<file path="config.mk">
export PLATFORM = asap7
export DESIGN_NAME = fetch_sequencer
export DESIGN_NICKNAME = d
export VERILOG_FILES = /design/src/rtl/fetch_sequencer.sv
export SDC_FILE = /design/constraint.sdc
export NUM_CORES = 1
export LEC_CHECK = 0
export BUFFER_PORTS_ARGS = -buffer_cell BUFx2_ASAP7_75t_R
export CAP_MARGIN = 40
export CORE_MARGIN = 1
export CORE_UTILIZATION = 45
export CORNER = BC
export CTS_CLUSTER_DIAMETER = 25
export DETAILED_ROUTE_END_ITERATION = 16
export PLACE_DENSITY = 0.74
export SLEW_MARGIN = 5
export SYNTH_ARGS = -nofsm -noshare
export SYNTH_HDL_FRONTEND = slang
export SYNTH_SLANG_ARGS = --single-unit
</file>
<file path="constraint.sdc">
# times in ps, capacitances in fF
create_clock -name clock -period 280 [get_ports clock]
set_clock_uncertainty 20 [all_clocks]
set_input_delay 56 -clock clock [delete_from_list [all_inputs] [get_ports clock]]
set_output_delay 56 -clock clock [all_outputs]
set_load 1 [all_outputs]
</file>
<file path="src/rtl/fetch_sequencer.sv">
// fetch_sequencer: five-phase one-hot sequencer, program counter and
// instruction register for the 16-bit multi-cycle CPU.
// Optional feature: define FETCH_SEQUENCER_HALT_EN to make the HALT
// instruction (class 11, opcode 1111) freeze the sequencer in P5.
module fetch_sequencer (
  input  logic        clock,
  input  logic        reset,
  input  logic [15:0] mem_data,
  input  logic [15:0] pc_load,
  input  logic        pc_load_en,
  input  logic        pc_hold,
  output logic [4:0]  phase,
  output logic [15:0] pc,
  output logic [15:0] ir,
  output logic        halted
);

  typedef enum logic [4:0] {
    P1 = 5'b00001,
    P2 = 5'b00010,
    P3 = 5'b00100,
    P4 = 5'b01000,
    P5 = 5'b10000
  } phase_t;

  phase_t      r_phase;
  phase_t      w_phase_next;
  logic [15:0] r_pc;
  logic [15:0] r_ir;
  logic        w_stop;    // stay in P5 instead of wrapping to P1
  logic        w_frozen;  // block branch loads once halted

`ifdef FETCH_SEQUENCER_HALT_EN
  logic r_halted;
  logic w_is_halt;

  assign w_is_halt = (r_ir[15:14] == 2'b11) && (r_ir[7:4] == 4'b1111);
  assign w_stop    = w_is_halt;
  assign w_frozen  = r_halted;

  // Halt flag: set at the end of P5 of a HALT instruction, cleared only by reset
  always_ff @(posedge clock) begin
    if (reset)
      r_halted <= 1'b0;
    else if (r_phase == P5 && w_is_halt)
      r_halted <= 1'b1;
  end

  assign halted = r_halted;
`else
  assign w_stop   = 1'b0;
  assign w_frozen = 1'b0;
  assign halted   = 1'b0;
`endif

  // Phase register
  always_ff @(posedge clock) begin
    if (reset)
      r_phase <= P1;
    else
      r_phase <= w_phase_next;
  end

  // Phase ring successor; P5 holds only when a HALT is being executed
  always_comb begin
    w_phase_next = r_phase;
    case (r_phase)
      P1:      w_phase_next = P2;
      P2:      w_phase_next = P3;
      P3:      w_phase_next = P4;
      P4:      w_phase_next = P5;
      P5:      w_phase_next = w_stop ? P5 : P1;
      default: w_phase_next = P1;
    endcase
  end

  // Program counter: increment at the end of P1, branch load at the end of P5
  always_ff @(posedge clock) begin
    if (reset)
      r_pc <= 16'h0000;
    else if (r_phase == P1 && !pc_hold)
      r_pc <= r_pc + 16'd1;
    else if (r_phase == P5 && pc_load_en && !w_frozen)
      r_pc <= pc_load;
  end

  // Instruction register: capture the fetched word at the end of P1
  always_ff @(posedge clock) begin
    if (reset)
      r_ir <= 16'h0000;
    else if (r_phase == P1)
      r_ir <= mem_data;
  end

  assign phase = r_phase;
  assign pc    = r_pc;
  assign ir    = r_ir;

endmodule

</file>
# Yosys cells after proc, flatten, opt, wreduce, memory -nomap -nowiden
# Index checks and enable logic that the tools add are counted.
# totals
regBits,37
latch_bits,0
ram_bits,0
rom_bits,0
input_bits,36
out_inout_bits,38
wordCells,16
mem_count,0
# classes
n_addsub,1
mul,0
div,0
magnitude_cmp,0
eq_ne,5
shift,0
muxes,3
bitwise,0
n_reduce_logical,4
# ops
cell,count
$mux W16,2
$pmux W5 S4,1
$add A16 B1 Y16 const B,1
$eq A5 B1 Y1 const B,1
$eq A5 B2 Y1 const B,1
$eq A5 B3 Y1 const B,1
$eq A5 B4 Y1 const B,1
$eq A5 B5 Y1 const B,1
$logic_and A1 B1 Y1,2
$reduce_bool A2 Y1,1
$logic_not A1 Y1,1

# Logic depth before layout (Yosys ltp)
# Gate-level depths: netlist of the first run.
# depth
ltp_word,4
depth_mapped,7
depth_no_buf,5

# Worst setup path after synthesis of the first run
# Ideal clock, no wire load.
# synth_path
path_type,register -> register
startpoint,reg r_phase[2] (netlist: phase[2])
endpoint,reg r_pc[10] (netlist: pc[10])
setup_time_ps,15.1
arrival_time_ps,170.2
slack_ps,74.7
stages_incl_launch_ff,8
n_path_buf,2
cell_sequence,DFFHQNx1 BUFx6f AND3x1 AND4x2 BUFx6f OA21x2 OA21x2 OA21x2
# synth_via
elab_chain_cells,3
elab_cells_between_ends,6
classes_between,2 x eq/ne; 1 x mux; 3 x reduce/logical
# synth_lines
item,line_no,rtl
from (decl),26,phase_t r_phase;
from (signal assigned),61,r_phase <= w_phase_next;
$eq A5 B1 Y1 or $eq A5 B5 Y1 (tied branches),--,
$logic_and A1 B1 Y1 (on tied branches),"81, 83",
$mux W16 or $reduce_bool A2 Y1 (tied branches),--,
to (signal assigned),82,r_pc <= r_pc + 16'd1;
to (signal assigned),84,r_pc <= pc_load;
to (decl),28,logic [15:0] r_pc;
# Several ways; a longest one is shown, not always the timed one.
# A chain may end at the register's enable or synchronous reset.

# Worst setup path after layout of the first run
# layout_path
startpoint,reg r_phase[1] (netlist: phase[1])
endpoint,reg r_pc[15] (netlist: pc[15])
# Same word-level chain as after synthesis.

==> results of run 1 <==
## layout make-up
class / instances / area (µm²) / share of cell area
clock buffer: 6 / 0.598 / 0.0174
clock inverter: 2 / 0.146 / 0.00425
inverter: 48 / 2.13 / 0.0620
multi-input combinational: 130 / 13.6 / 0.395
sequential: 37 / 10.8 / 0.314
tap: 56 / 1.63 / 0.0476
tie: 1 / 0.0437 / 0.00127
timing repair buffer: 74 / 5.42 / 0.158
## worst reg2reg max path: stages, from the launching register on
cell and delay (ps):
DFFHQNx1 58, AND3x1 29, AND4x1 57, AND2x2 28, AO21x1 11, AO32x1 18
## path summary, 6_finish.rpt
path,start,end,slack [ps],depth (start not counted)
setup / recovery,phase[1],pc[15],55,5
hold / removal,reset,pc[0],7,2
hold reg to reg,pc[3],pc[3],24,1
setup reg to reg,phase[1],pc[15],55,5
## routing by layer
layer	global-route usage	up-vias
M1	-	911
M2	0.156	1125
M3	0.135	140
M4	0.0356	52
M5	0.0401	0
M6	0	0
M7	0	-
## state kept, by name, summed over array words and instances, names as in the netlist
signal,count
ir,16
phase,5
pc,16
## power groups by stage
stage | clock [mW] | combinational, mW | sequential [mW]
after CTS | 0.127 | 0.330 | 0.334
after detailed placement | 0 | 0.328 | 0.342
after global placement | 0 | 0.326 | 0.342
after global routing | 0.132 | 0.344 | 0.338
after floorplan | 0 | 0.275 | 0.329
final | 0.124 | 0.327 | 0.334
## placed cells by master, fill, tap and decap left out
master / netlist / layout
AND2x2: 10 / 10
AND2x4: 1 / 1
AND3x1: 7 / 7
AND4x1: 5 / 5
AND4x2: 1 / 1
AND5x1: 1 / 1
AO21x1: 9 / 9
AO221x1: 2 / 2
AO22x1: 1 / 1
AO32x1: 6 / 6
AOI211x1: 3 / 3
AOI21x1: 3 / 3
AOI22x1: 1 / 1
BUFx12: 0 / 1
BUFx2: 8 / 77
BUFx3: 3 / 2
DFFHQNx1: 37 / 37
INVx1: 46 / 46
INVx2: 2 / 2
INVx3: 0 / 2
NAND2x1: 18 / 18
NAND3x1: 1 / 1
NOR2x1: 5 / 5
OA211x2: 20 / 20
OA21x2: 16 / 16
OAI21x1: 2 / 2
OR2x2: 1 / 1
OR3x1: 5 / 5
OR3x2: 1 / 1
OR3x4: 1 / 1
OR4x1: 6 / 6
OR4x2: 3 / 3
TIELOx1: 1 / 1
XOR2x2: 1 / 1
## stage by stage
| stage | instance area, µm² | hold WS [ps] | std cells | utilization | setup slack, ps |
|---|---|---|---|---|---|
| after detailed placement | 33.6 | 23.5 | 346 | 0.567 | 52.4 |
| after global placement | 33.6 | 22.9 | 346 | 0.567 | 55.7 |
| after floorplan | 27.9 | 21.2 | 231 | - | 74.7 |
| after CTS | 34.3 | 6.14 | 354 | 0.580 | 56.5 |
| after global routing | 34.3 | 5.16 | 354 | 0.580 | 49.9 |
| final | 34.3 | 6.73 | 354 | 0.580 | 54.8 |
## cells by family (layout without fill, tap and decap cells)
group,count (synthesis),in the layout,share of synthesized area
DFF,37,37,0.386
and+or+nand+nor,66,66,0.224
buffers and inverters,63,130,0.127
AOI/OAI and AO/OA,63,63,0.255
other,1,1,0.00156
xor gates and xnor gates,1,1,0.00574
==> impl_metrics.env, run 1 <==
export IMPL_avgSynthCellArea_um2=0.121
export IMPL_wl_m2_um=220
export IMPL_synth_seq_cells=37
export IMPL_max_cap_violations=0
export IMPL_top_layer_used="M5"
export IMPL_critPathBufInv=0
export IMPL_finalSetupViolations=0
export IMPL_dr_pass1_iters=3
export IMPL_status="complete, no violations"
export IMPL_postCtsHoldBufs=0
export IMPL_cts_tree="built"
export IMPL_netlist_instances=231
export IMPL_synth_most_common_cell="INVx1"
export IMPL_ys_seq_area_frac=0.386
export IMPL_final_nets=333
export IMPL_wl_m3_um=259
export IMPL_pin_count=74
export IMPL_synthFlopType="DFFHQNx1"
export IMPL_critPathTopFamily="simple AND/OR/NAND/NOR gates"
export IMPL_synth_top_area_cell="DFFHQNx1"
export IMPL_ant_nets=0
export IMPL_maxSlewViolCount=0
export IMPL_post_cts_setup_buffers=0
export IMPL_critPathKind="register to register"
export IMPL_swShare=0.350
export IMPL_max_stage_delay_ps=58
export IMPL_synth_area_leaders="DFFHQNx1, OA211x2, INVx1, OA21x2, NAND2x1"
export IMPL_p_leak_nw=21.4
export IMPL_syn2layout_area_growth_pct=22.8
export IMPL_die_w_um=9.88
export IMPL_die_area_um2=97.6
export IMPL_numCtsBuffers=5
export IMPL_die_h_um=9.88
export IMPL_setup_tns_final_ps=0
export IMPL_first_global_vias=2128
export IMPL_grt_pass1_wl_um=945
export IMPL_yosysWarnings=1
export IMPL_yosysTopAreaCellShare=0.386
export IMPL_power_switching_uw=275
export IMPL_cellPowerDensity_nw_per_um2=22900
export IMPL_placementRows=28
export IMPL_cts_root_buf="BUFx2"
export IMPL_fillCellCount=353
export IMPL_critPathLaunchType="register"
export IMPL_hold_class="primary input to register"
export IMPL_fmax_ghz=4.44
export IMPL_worst_pin_slew_ps=83.8
export IMPL_syn_area_um2=28.0
export IMPL_end_kind="register"
export IMPL_rsz0062_at_grt="false"
export IMPL_synthArstFlopShare=0
export IMPL_period_minus_slack_ps=225
export IMPL_insertion_delay_ps=39
export IMPL_track_usage=0.0744
export IMPL_drt_initial_drc_count=42
export IMPL_vias=2228
export IMPL_p_int_uw=510
export IMPL_drc_errors=0
export IMPL_drive_above_1_share=0.466
export IMPL_viasPerCell=6.29
export IMPL_yosysUniqueCellTypes=33
export IMPL_power_frac_comb=0.416
export IMPL_numClockSinks=37
export IMPL_start_util=0.472
export IMPL_port_buffers=72
export IMPL_crit_arrival_ps=239
export IMPL_grt_ovfl_total=0
export IMPL_clkPwrFrac=0.158
export IMPL_hold_viol=0
export IMPL_ir_worst_vdd_mv=5.91
export IMPL_p_seq_frac=0.425
export IMPL_cp_slowest_cell="DFFHQNx1"
export IMPL_synth_common_cells="INVx1, DFFHQNx1, OA211x2"
export IMPL_finalCritPeriodShare=0.804
export IMPL_required_ps=294
export IMPL_ctsResizeCount=0
export IMPL_wl_per_cell_um=1.64
export IMPL_routed_wl_m4_um=59
export IMPL_path_cells="AND3x1, AND4x1, AND2x2, AO21x1, AO32x1"
export IMPL_gp_congestion=0.547
export IMPL_htreeDepth=2
export IMPL_core_um2=59.2
export IMPL_clk_pin_slew_worst_paths_ps=27
export IMPL_wl_um=581
export IMPL_syn_num_nets=267
export IMPL_grt_start_max_net_pins=33
export IMPL_dpl_hpwl_um=441
export IMPL_antenna_cells=0
export IMPL_crit_fanout=15
export IMPL_finalPower_uw=785
export IMPL_clk_path_buf_depth=2
export IMPL_slew_headroom=0.738
Power figures use the tool's default switching activity.
==> run 2: changes to the inputs <==
Settings changed: PLACE_DENSITY 0.74 to 0.77.
Clock period 280 ps to 185 ps, I/O delays scaled along.
==> impl_metrics.env, run 2 (synthesis results as in run 1) <==
export IMPL_wl_per_cell_um=1.64
export IMPL_final_nets=412
export IMPL_track_usage=0.0882
export IMPL_pin_count=74
export IMPL_maxSlewViolCount=0
export IMPL_top_layer_used="M5"
export IMPL_place_ws_ps=-21.1
export IMPL_crit_arrival_ps=207
export IMPL_fin_area_um2=42.2
export IMPL_drc_errors=0
export IMPL_final_core_util=0.713
export IMPL_start_util=0.472
export IMPL_cellPowerDensity_nw_per_um2=33000
export IMPL_wl_um=709
export IMPL_final_cell_mix="BUFx2, BUFx3, INVx1"
export IMPL_fillCellCount=312
export IMPL_finalSetupViolations=19
export IMPL_die_w_um=9.88
export IMPL_gp_congestion=0.563
export IMPL_max_cap_violations=0
export IMPL_slew_headroom=0.892
export IMPL_critPathKind="register to register"
export IMPL_hold_class="primary input to register"
export IMPL_ant_nets=0
export IMPL_clk_path_buf_depth=2
export IMPL_die_area_um2=97.6
export IMPL_critPathBufInv=0
export IMPL_port_buffers=72
export IMPL_grt_start_max_net_pins=18
export IMPL_setup_tns_final_ps=-83.3
export IMPL_violations="negative setup slack"
export IMPL_rsz0062_at_grt="true"
export IMPL_fmax_ghz=5.13
export IMPL_finalCritPeriodShare=1.05
export IMPL_period_minus_slack_ps=195
export IMPL_cts_tree="built"
export IMPL_dpl_cell_area_um2=37.0
export IMPL_numClockSinks=37
export IMPL_antenna_cells=0
export IMPL_ir_worst_vdd_mv=7.33
export IMPL_grt_ovfl_total=0
export IMPL_cp_slowest_cell="DFFHQNx1"
export IMPL_holdWs_ps=1.70
export IMPL_timing_final_ws_setup_ps=-9.91
export IMPL_wl_m2_um=254
export IMPL_path_cells="AND3x4, AND4x2, AND3x1, OR3x1, OA211x2"
export IMPL_insertion_delay_ps=38
export IMPL_p_leak_nw=31.1
export IMPL_crit_fanout=8
export IMPL_numCtsBuffers=5
export IMPL_clk_pin_slew_worst_paths_ps=26
export IMPL_status="finished with violations"
export IMPL_worst_pin_slew_ps=34.6
export IMPL_core_um2=59.2
export IMPL_placementRows=28
export IMPL_cts_root_buf="BUFx2"
export IMPL_end_kind="register"
export IMPL_dpl_hpwl_um=488
export IMPL_critPathLaunchType="register"
export IMPL_grt_pass1_wl_mm=1.10
export IMPL_vias=2662
export IMPL_drt_initial_drc_count=42
export IMPL_finalPower_mw=1.39
export IMPL_dpl_cell_count=384
export IMPL_hold_viol=0
export IMPL_required_ps=197
export IMPL_viasPerCell=6.16
export IMPL_syn2layout_area_growth_pct=50.9
export IMPL_max_stage_delay_ps=51
export IMPL_final_common_cell="BUFx2"
export IMPL_fin_cells=432
export IMPL_dr_pass1_iters=4
export IMPL_htreeDepth=2
export IMPL_die_h_um=9.88
export IMPL_wl_m3_um=334
export IMPL_routed_wl_m4_um=79
export IMPL_drive_above_1_share=0.606
export IMPL_critPathTopFamily="simple AND/OR/NAND/NOR gates"
export IMPL_first_global_vias=2506
-- run 2: final timing paths --
kind                                 start    end  slack (ps)  depth (start not counted)
worst min-delay path            pc_load[0]  pc[0]           2                          4
worst min register to register       pc[3]  pc[3]          34                          2
worst max register to register    phase[3]  pc[2]         -10                          5
worst max-delay path              phase[3]  pc[2]         -10                          5
-- run 2: layer usage --
layer | vias up | track usage
M2 | 1344 | 0.185
M6 | 0 | 0
M7 | - | 0
M1 | 1071 | -
M3 | 198 | 0.174
M4 | 49 | 0.0343
M5 | 0 | 0.0375
-- run 2: worst reg2reg max path: stages, from the launching register on --
cell and delay (ps):
DFFHQNx1 51, AND3x4 25, AND4x2 35, AND3x1 24
OR3x1 13, OA211x2 19
-- run 2: where the power goes --
part	switching [mW]	total [mW]	internal [mW]
Sequential	0.0573	0.493	0.436
Clock	0.104	0.225	0.121
Combinational	0.298	0.674	0.376
-- run 2: what timing repair did --
action	CTS	global route
hold buffers	21	0
endpoints found under the hold margin	20	0
setup buffers	12	5
gates cloned	2	1
pin swaps	17	9
setup endpoints to repair	21	26
gates resized for setup	15	13
-- run 2: final cells by class --
cell class / count / area (µm²) / area share
Tie cell: 1 / 0.0437 / 0.00104
Sequential cell: 37 / 10.8 / 0.256
Timing Repair Buffer: 152 / 12.6 / 0.299
Multi-Input combinational cell: 131 / 14.0 / 0.331
Tap cell: 56 / 1.63 / 0.0387
Inverter: 48 / 2.19 / 0.0518
Clock buffer: 7 / 0.919 / 0.0218
==> run 3: changes to the inputs <==
Settings changed: CORE_UTILIZATION 45 to 46, PLACE_DENSITY 0.77 to 0.89.
==> impl_metrics.env, run 3 (synthesis results as in run 1) <==
export IMPL_finalPower_mw=1.40
export IMPL_finalCritPeriodShare=1.07
export IMPL_violations="negative setup slack"
export IMPL_timing_final_ws_setup_ps=-12.6
export IMPL_syn2layout_area_growth_pct=49.7
export IMPL_cts_root_buf="BUFx2"
export IMPL_drive_above_1_share=0.606
export IMPL_min_delay_start="pc_load[0]"
export IMPL_critPathKind="register to register"
export IMPL_core_um2=58.4
export IMPL_first_global_vias=2613
export IMPL_holdWs_ps=1.35
export IMPL_start_util=0.479
export IMPL_fmax_ghz=5.06
export IMPL_clkPwrFrac=0.155
export IMPL_gp_congestion=0.509
export IMPL_wl_m2_um=263
export IMPL_reg2reg_depth=5
export IMPL_clk_path_buf_depth=2
export IMPL_grt_pass1_wl_mm=1.19
export IMPL_holdPathEnd="pc[0]"
export IMPL_port_buffers=72
export IMPL_cellPowerDensity_nw_per_um2=33500
export IMPL_period_minus_slack_ps=198
export IMPL_htreeDepth=2
export IMPL_holdPathStages=4
export IMPL_routed_wl_m4_um=109
export IMPL_startpoint="phase[1]"
export IMPL_wl_per_cell_um=1.79
export IMPL_final_common_cell="BUFx2"
export IMPL_cts_tree="built"
export IMPL_clk_pin_slew_worst_paths_ps=26
export IMPL_wl_um=772
export IMPL_fin_area_um2=41.8
export IMPL_r2r_start="phase[1]"
export IMPL_final_cell_mix="BUFx2, BUFx3, INVx1"
export IMPL_dr_pass1_iters=4
export IMPL_dpl_cell_area_um2=37.1
export IMPL_p_int_uw=939
export IMPL_fin_cells=432
export IMPL_finalSetupViolations=33
export IMPL_regToRegSetupSlack_ps=-13
export IMPL_placementRows=28
export IMPL_slew_headroom=0.847
export IMPL_power_frac_comb=0.494
export IMPL_track_usage=0.0946
export IMPL_dpl_cell_count=384
export IMPL_reg2reg_to="pc[8]"
export IMPL_ant_nets=0
export IMPL_max_cap_violations=0
export IMPL_critPathLaunchType="register"
export IMPL_place_ws_ps=-21.6
export IMPL_pin_count=74
export IMPL_numCtsBuffers=5
export IMPL_hold_viol=0
export IMPL_die_area_um2=95.9
export IMPL_drt_initial_drc_count=68
export IMPL_viasPerCell=6.35
export IMPL_final_core_util=0.717
export IMPL_vias=2743
export IMPL_worst_pin_slew_ps=49.1
export IMPL_setup_tns_final_ps=-218
export IMPL_grt_ovfl_total=0
export IMPL_end_kind="register"
export IMPL_grt_start_max_net_pins=33
export IMPL_rsz0062_at_grt="true"
export IMPL_die_h_um=9.79
export IMPL_p_seq_frac=0.351
export IMPL_p_leak_nw=30.6
export IMPL_status="finished with violations"
export IMPL_power_switching_uw=462
export IMPL_final_nets=411
export IMPL_wl_m3_um=371
export IMPL_maxSlewViolCount=0
export IMPL_drc_errors=0
export IMPL_die_w_um=9.79
export IMPL_numClockSinks=37
export IMPL_required_ps=199
export IMPL_hold_class="primary input to register"
export IMPL_crit_fanout=7
export IMPL_antenna_cells=0
export IMPL_crit_arrival_ps=211
export IMPL_swShare=0.330
export IMPL_insertion_delay_ps=39
export IMPL_dpl_hpwl_um=511
export IMPL_ir_worst_vdd_mv=6.51
run 3: how the worst max path moves through the flow:
stage	slack, ps	to
2_1_floorplan	-20	pc[10]
3_3_place_gp	-18	pc[2]
3_5_place_dp	-22	pc[2]
4_1_cts	-10	pc[2]
5_1_grt	-14	pc[11]
6_report	-13	pc[8]
run 3: worst max-delay path, cell delays in order, from the launching register on:
cell and delay (ps):
DFFHQNx1 50, AND3x2 30, AND4x2 36, AND4x1 25, AO21x1 14, OA21x2 16
run 3: what timing repair did:
action	4_1_cts	5_1_grt
gates cloned	2	2
endpoints found under the setup margin	19	44
setup buffers	6	9
hold endpoints to repair	20	0
pin swaps	9	9
resized for setup	14	10
hold buffers	21	0
run 3: layout make-up:
type,count,area [µm²]
Tap cell,56,1.63
Clock buffer,8,0.904
Multi-Input combinational cell,132,13.9
Sequential cell,37,10.8
Timing Repair Buffer,150,12.3
Fill cell,290,16.5
Inverter,48,2.23
Tie cell,1,0.0437
run 3: power groups by stage:
stage	Sequential [mW]	Clock, mW	Combinational, mW
floorplan	0.498	0	0.418
global placement	0.504	0	0.575
detailed placement	0.506	0	0.580
CTS	0.492	0.219	0.638
global route	0.497	0.228	0.721
finish	0.492	0.217	0.692
run 3: layer usage:
layer	vias to the layer above	part of all wire	global-route usage
M1	1073	-	-
M2	1393	0.34	0.202
M3	246	0.48	0.192
M4	31	0.14	0.0390
M5	0	0.036	0.0262
M6	0	0	0
M7	-	0	0
